### src/rtl/falafel_req_scheduler.sv
// falafel_req_scheduler: drains the alloc and free request FIFOs and hands one
// request at a time to the allocator core, waiting for its completion before the
// next grant. Alloc wins arbitration, but only for a bounded streak while frees wait.
module falafel_req_scheduler #(
    parameter int DATA_W     = 16,
    parameter int STREAK_MAX = 4,
    parameter int CNT_W      = 32
) (
    input  logic              clk_i,
    input  logic              rst_ni,
    input  logic              alloc_fifo_empty_i,
    input  logic [DATA_W-1:0] alloc_fifo_dout_i,
    output logic              alloc_fifo_read_o,
    input  logic              free_fifo_empty_i,
    input  logic [DATA_W-1:0] free_fifo_dout_i,
    output logic              free_fifo_read_o,
    output logic              core_req_val_o,
    input  logic              core_req_rdy_i,
    output logic              core_req_free_o,
    output logic [DATA_W-1:0] core_req_data_o,
    input  logic              core_rsp_val_i,
    output logic              core_rsp_rdy_o,
    output logic              busy_o,
    output logic [CNT_W-1:0]  alloc_grants_o,
    output logic [CNT_W-1:0]  free_grants_o
);

    localparam int SW = $clog2(STREAK_MAX + 1);
    localparam logic [SW-1:0] STREAK_SAT = SW'(STREAK_MAX);

    typedef enum logic [1:0] {
        S_IDLE  = 2'd0,
        S_ISSUE = 2'd1,
        S_WAIT  = 2'd2
    } state_t;

    state_t            r_state;
    state_t            w_next;
    logic [SW-1:0]     r_streak;
    logic [DATA_W-1:0] r_data;
    logic              r_kind;
    logic [CNT_W-1:0]  r_alloc_cnt;
    logic [CNT_W-1:0]  r_free_cnt;
    logic              w_grant_free;
    logic              w_grant_alloc;
    logic              w_accept;

    // Arbitration in IDLE; gated by reset so no pop escapes while reset is held.
    always_comb begin
        w_grant_free  = 1'b0;
        w_grant_alloc = 1'b0;
        if (rst_ni && (r_state == S_IDLE)) begin
            w_grant_free  = !free_fifo_empty_i &&
                            (alloc_fifo_empty_i || (r_streak == STREAK_SAT));
            w_grant_alloc = !alloc_fifo_empty_i && !w_grant_free;
        end
        w_accept = (r_state == S_ISSUE) && core_req_rdy_i;
    end

    // State register.
    always_ff @(posedge clk_i or negedge rst_ni) begin
        if (!rst_ni) r_state <= S_IDLE;
        else         r_state <= w_next;
    end

    // Next-state and handshake outputs; an illegal encoding falls back to IDLE.
    always_comb begin
        w_next            = r_state;
        alloc_fifo_read_o = 1'b0;
        free_fifo_read_o  = 1'b0;
        core_req_val_o    = 1'b0;
        core_rsp_rdy_o    = 1'b0;
        busy_o            = 1'b0;
        case (r_state)
            S_IDLE: begin
                alloc_fifo_read_o = w_grant_alloc;
                free_fifo_read_o  = w_grant_free;
                if (w_grant_alloc || w_grant_free) w_next = S_ISSUE;
            end
            S_ISSUE: begin
                core_req_val_o = 1'b1;
                busy_o         = 1'b1;
                if (core_req_rdy_i) w_next = S_WAIT;
            end
            S_WAIT: begin
                core_rsp_rdy_o = 1'b1;
                busy_o         = 1'b1;
                if (core_rsp_val_i) w_next = S_IDLE;
            end
            default: w_next = S_IDLE;
        endcase
    end

    // Latch payload/kind on grant and track the consecutive-alloc streak.
    always_ff @(posedge clk_i or negedge rst_ni) begin
        if (!rst_ni) begin
            r_streak <= '0;
            r_data   <= '0;
            r_kind   <= 1'b0;
        end else if (w_grant_free) begin
            r_streak <= '0;
            r_data   <= free_fifo_dout_i;
            r_kind   <= 1'b1;
        end else if (w_grant_alloc) begin
            if (r_streak != STREAK_SAT) r_streak <= r_streak + 1'b1;
            r_data <= alloc_fifo_dout_i;
            r_kind <= 1'b0;
        end
    end

    // Grant counters advance only on the cycle the core accepts the request.
    always_ff @(posedge clk_i or negedge rst_ni) begin
        if (!rst_ni) begin
            r_alloc_cnt <= '0;
            r_free_cnt  <= '0;
        end else if (w_accept) begin
            if (r_kind) r_free_cnt  <= r_free_cnt + 1'b1;
            else        r_alloc_cnt <= r_alloc_cnt + 1'b1;
        end
    end

    assign core_req_data_o = r_data;
    assign core_req_free_o = r_kind;
    assign alloc_grants_o  = r_alloc_cnt;
    assign free_grants_o   = r_free_cnt;

    a_state_legal: assert property (@(posedge clk_i) disable iff (!rst_ni)
        r_state inside {S_IDLE, S_ISSUE, S_WAIT});

endmodule

### config.mk
export PLATFORM = asap7
export DESIGN_NAME = falafel_req_scheduler
export DESIGN_NICKNAME = d
export VERILOG_FILES = /design/src/rtl/falafel_req_scheduler.sv
export SDC_FILE = /design/constraint.sdc
export NUM_CORES = 1
export LEC_CHECK = 0
export BUFFER_PORTS_ARGS = -buffer_cell BUFx3_ASAP7_75t_R
export CAP_MARGIN = 20
export CELL_PAD_IN_SITES_DETAIL_PLACEMENT = 0
export CELL_PAD_IN_SITES_GLOBAL_PLACEMENT = 1
export CORE_ASPECT_RATIO = 0.75
export CORE_UTILIZATION = 45
export CORNER = BC
export CTS_BUF_LIST = BUFx4_ASAP7_75t_R BUFx8_ASAP7_75t_R
export CTS_CLUSTER_DIAMETER = 10
export DETAILED_ROUTE_END_ITERATION = 6
export GPL_TIMING_DRIVEN = 0
export PLACE_DENSITY_LB_ADDON = 0.2
export REMOVE_ABC_BUFFERS = 1
export SKIP_LAST_GASP = 1
export SYNTH_ARGS = -nofsm -noshare
export SYNTH_HDL_FRONTEND = slang
export SYNTH_SLANG_ARGS = --single-unit
### constraint.sdc
# times in ps, capacitances in fF
create_clock -name clk_i -period 310 [get_ports clk_i]
set_clock_uncertainty 10 [all_clocks]
set_input_delay 15.5 -clock clk_i [delete_from_list [all_inputs] [get_ports clk_i]]
set_output_delay 15.5 -clock clk_i [all_outputs]
set_load 2 [all_outputs]
# [Yosys cells after proc, flatten, opt, wreduce, memory -nomap -nowiden]
# Index checks and enable logic that the tools add are counted.
# Widths: inputs -> output; s select.
[totals] regBits=86 latch_bits=0 ram_bits=0 rom_bits=0 n_memories=0
[op_classes] add_sub_neg=3 mul=0 n_div=0 magnitude_cmp=0 eq_ne=7 shifts=0 muxes=18 bitwise_logic=1 reduce_logical=17
[op_table] operator="$add 32x1->32 const B" n=2
[op_table] operator="$mux 16" n=2
[op_table] operator="$mux 1" n=9
[op_table] operator="$mux 3" n=3
[op_table] operator="$mux 2" n=3
[op_table] operator="$pmux 2 s3" n=1
[op_table] operator="$reduce_and 2->1" n=3
[op_table] operator="$logic_and 1x1->1" n=4
[op_table] operator="$ne 2x2->1 const B" n=2
[op_table] operator="$reduce_bool 2->1" n=2
[op_table] operator="$add 3x1->3 const B" n=1
[op_table] operator="$eq 3x3->1 const B" n=1
[op_table] operator="$logic_not 1->1" n=3
[op_table] operator="$ne 3x3->1 const B" n=1
[op_table] operator="$reduce_and 3->1" n=1
[op_table] operator="$eq 2x1->1 const B" n=1
[op_table] operator="$eq 2x2->1 const B" n=1
[op_table] operator="$logic_not 2->1" n=1
[op_table] operator="$logic_or 1x1->1" n=2
[op_table] operator="$ne 2x1->1 const B" n=1
[op_table] operator="$reduce_or 2->1" n=1
[op_table] operator="$not 1->1" n=1

# [Logic depth before layout (Yosys ltp)]
[depth] ltp_word=9 ltp_mapped=7 ltp_nobuf=5

# [Least setup slack after synthesis]
# OpenSTA, ideal clock, no wires.
[synth_path] path_kind="register to register" startpoint="register r_free_cnt[2], in the netlist free_grants_o[2]" endpoint="register r_free_cnt[23], in the netlist free_grants_o[23]" setup_time_ps=14.7 t_arrival_ps=221.4 required_ps=285.3 path_slack_ps=63.9 path_stages_with_launch=8 path_buffers=2 synth_period_minus_slack_ps=246.1 path_cell_list="DFFASRHQNx1 > OR4x1 > OR5x1 > BUFx3 > OR3x1 > BUFx2 > OR5x1 > XNOR2x2"
[synth_between] elab_chain_cells=1
[synth_lines] item="start: declaration" line_no="43" rtl="logic [CNT_W-1:0] r_free_cnt;"
[synth_lines] item="start signal: assignment" line_no="117" rtl="if (r_kind) r_free_cnt <= r_free_cnt + 1'b1;"
[synth_lines] item="$add 32x1->32" line_no="117"
# Every way passes these cells.
# A chain may end at the register's enable or synchronous reset.

# [Worst setup path after layout]
[layout_path] startpoint="register r_state[0]" endpoint="output alloc_fifo_read_o"
[layout_between] elab_chain_cells=4
[layout_lines] item="start: declaration" line_no="37" rtl="state_t r_state;"
[layout_lines] item="start signal: assignment" line_no="63" rtl="else r_state <= w_next;"
[layout_lines] item="$logic_not 2->1 *" line_no="52, 74"
[layout_lines] item="$logic_and 1x1->1" line_no="52" rtl="if (rst_ni && (r_state == S_IDLE)) begin"
[layout_lines] item="$mux 1" line_no="52"
[layout_lines] item="$mux 1 *" line_no="74" rtl="case (r_state)"
[layout_lines] item="end: declaration" line_no="13" rtl="output logic alloc_fifo_read_o,"
# Mark *: on every way between the ends. The rest lies on a longest branch, timed or not.

==> key figures <==
Run status
  – Outcome: finished, final reports clean

Timing
  – Final hold violation count: 0
  – Setup ws final: around 23 ps
  – Final setup violation count: 0
  – Tmin final: about 290 ps
  – Final Max Tran Viols: 0
  – Worst-margin pin slew: about 170 ps
  – Post-route setup TNS: 0 ps
  – Max frequency: approximately 3500 MHz
  – Headroom to the max-slew limit: between 40% and 50%
  – Final Cycle Share: 92.6%
  – RSZ-0062 raised after global routing: no

Worst setup path
  – Startpoint Class: register
  – Reg2Reg Setup Slack: 37 ps
  – Crit Path Max Fanout: 17
  – Arrival @ worst endpoint: 262 ps
  – CP Class: register to primary output
  – Crit end category: primary output
  – CP required: 285 ps

Final layout
  – Fill cell count: 784
  – Fin nets: 758
  – Share of layout cells above drive strength 1: 46.9%
  – N_diodes: 0
  – Register area: 32.6 um2
  – P&R area growth vs syn: 37.9%
  – Footprint of the multi-input gates: between 20 and 30 um2

Floorplanning
  – Die Wd: ~16 um
  – Chip Height: 12.4 um
  – Core area: about 140 um2
  – Initial Utilization: 45.9%
  – Row Count: 38
  – Total I/O pin count: 124
  – Die area: just under 200 um2

Place
  – Pre-CTS setup slack: 40.4 ps
  – Last weighted congestion value of the routability-driven placer: about 0.54
  – Hpwl dp: 952 um
  – Port Buffers: 123

Synthesis
  – Sequential fraction of the synthesis area: 49.9%
  – Synth Instances: 416
  – Post-synth top area cell: DFFASRHQNx1
  – #FFs+latches synth: 86
  – Leading post-synthesis cells by cell area: DFFASRHQNx1 50%, XNOR2x2 13%, INVx1 6.2%
  – Yosys warns: 1
  – Syn Area/Cell: 0.157 um2
  – Post-synthesis async set-or-reset flop share: 100%
  – Netlist cell types: 25
  – Post-Syn Area: 65.3 um2
  – Post-synth top flop: DFFASRHQNx1
  – Synth top area share: approximately half

Power
  – Power Density: ~16,000 mW/mm2
  – Design Power: 1.44 mW
  – Worst VDD drop: 5.96 mV
  – Pleak: about 48 nW

Clocking
  – Clock Path Buffers: 2
  – Hold bufs inserted after CTS: 97
  – Num Clock Sinks: 86
  – CTS H-tree depth: 3
  – Clk root buf: BUFx4
  – CTS Buf Count: 9
  – Worst-Skew Late Latency: between 40 and 50 ps
  – Clock transition at path regs: 21 ps
  – CTS tree: done
  – Setup Fix Bufs, Post-CTS: 0
  – CTS resizes: 0

Job
  – Max-Cap Viols: 0

Global route
  – Largest net degree at the start of global routing: 46
  – Total gr overflow: 0
  – Gr usage total: around 8.7%
  – Vias in the first global route: 4,780
  – First-pass GRT wire length: 2.18 mm

Route
  – DR iter-0 viols: 166
  – Antenna Violating Nets Remaining: 0
  – Wire per inst: approximately 1.7 um
  – DR vias/cell: 6.16
  – DRT Pass-1 Iters: 2
  – DRC: 0
  – Wl on M2: 526 um
  – M4 layer wire length in the routed design: 121 um
  – Max layer used: M5
  – Via count: 4,936
  – DR WL M3: 663 um
  – Total wire length: ~1.4 mm

Min path
  – Hold Crit Class: input pin to register
kinds of logic (layout without fill, tap and decap cells):
kind of cell | count (synthesis) | after routing | synth area share, %
buffers and inverters | 105 | 329 | 7.66
xor gates and xnor gates | 59 | 59 | 14.6
other | 1 | 86 | 0.0670
and+or+nand+nor | 131 | 131 | 19.0
AOI/OAI and AO/OA | 34 | 34 | 8.71
DFF | 86 | 86 | 49.9
registers in the layout (all words and copies together) (netlist names):
signal           count
alloc_grants_o      32
free_grants_o       32
core_req_data_o     16
r_streak             3
r_state              2
core_req_free_o      1
critical path: stages (launching register included):
cell	delay [ps]
DFFASRHQNx1	58
INVx1	16
OR3x1	37
OR3x1	67
INVx1	17
BUFx3	17
cell type report:
cell class / count / share of cell area, %
well taps: 76 / 2.46
clock inverters: 6 / 0.599
clock buffers: 10 / 1.21
tie cells: 86 / 4.18
multi-input cells: 224 / 30.7
flip-flops and latches: 86 / 36.2
repair buffers: 221 / 20.2
inverters: 92 / 4.47
per-layer routing:
metal  vias up  global-route usage [%]
M7           -                       0
M6           0                       0
M5           0                    2.76
M4          77                    3.30
M3         258                    17.3
M2        2739                    19.3
M1        1862                       -
cells in the final DEF (no fill, tap or decap):
cell / instances
BUFx3: 123
DFFASRHQNx1: 86
INVx3: 2
OA21x2: 4
INVx5: 3
OR4x2: 3
INVx4: 1
BUFx4: 9
OAI22x1: 1
OR2x2: 13
XNOR2x1: 5
BUFx8: 1
AND2x2: 7
OR4x1: 26
OAI21x1: 4
XNOR2x2: 54
INVx1: 92
OA221x2: 16
NAND2x1: 19
OR5x1: 13
OA211x2: 3
AND3x1: 4
OR3x1: 31
OR3x4: 2
OR2x4: 1
TIEHIx1: 86
BUFx2: 97
AOI21x1: 2
NOR2x1: 12
AO21x1: 4
BUFx16f: 1
where the power goes:
part | internal [mW] | switching (mW)
sequential | 0.479 | 0.0947
combinational | 0.347 | 0.264
clock | 0.0974 | 0.155
total | 0.923 | 0.514
stage by stage:
stage | instance area [um2] | utilization (%) | hold slack [ps] | instances
finish | 90.0 | 63.2 | 2.14 | 801
global route | 90.0 | 63.2 | 0.295 | 801
CTS | 90.0 | 63.2 | 0.417 | 801
detailed placement | 81.3 | 57.1 | 18.9 | 688
global placement | 81.0 | 56.9 | 18.8 | 687
floorplan | 68.0 | - | -11.4 | 488
synthesized netlist by cell type (5+ instances only):
library cell / instances
OR2x2: 13
OR4x1: 26
XNOR2x2: 54
AND2x2: 7
OA221x2: 16
OR5x1: 13
INVx1: 92
BUFx2: 11
NOR2x1: 12
DFFASRHQNx1: 86
OR3x1: 31
NAND2x1: 19
XNOR2x1: 5
path summary, 6_finish.rpt:
| kind | start | endpoint | cells after the start |
|---|---|---|---|
| max | r_state[0] | alloc_fifo_read_o | 5 |
| min | core_req_rdy_i | r_state[1] | 5 |
| min in group asynchronous | rst_ni | alloc_grants_o[27] | 5 |
| max in group asynchronous | rst_ni | core_req_data_o[10] | 5 |
| max reg2reg | core_req_free_o | alloc_grants_o[30] | 5 |
| min reg2reg | r_streak[2] | r_streak[2] | 1 |
No activity file was read; power rests on OpenSTA's default activity.
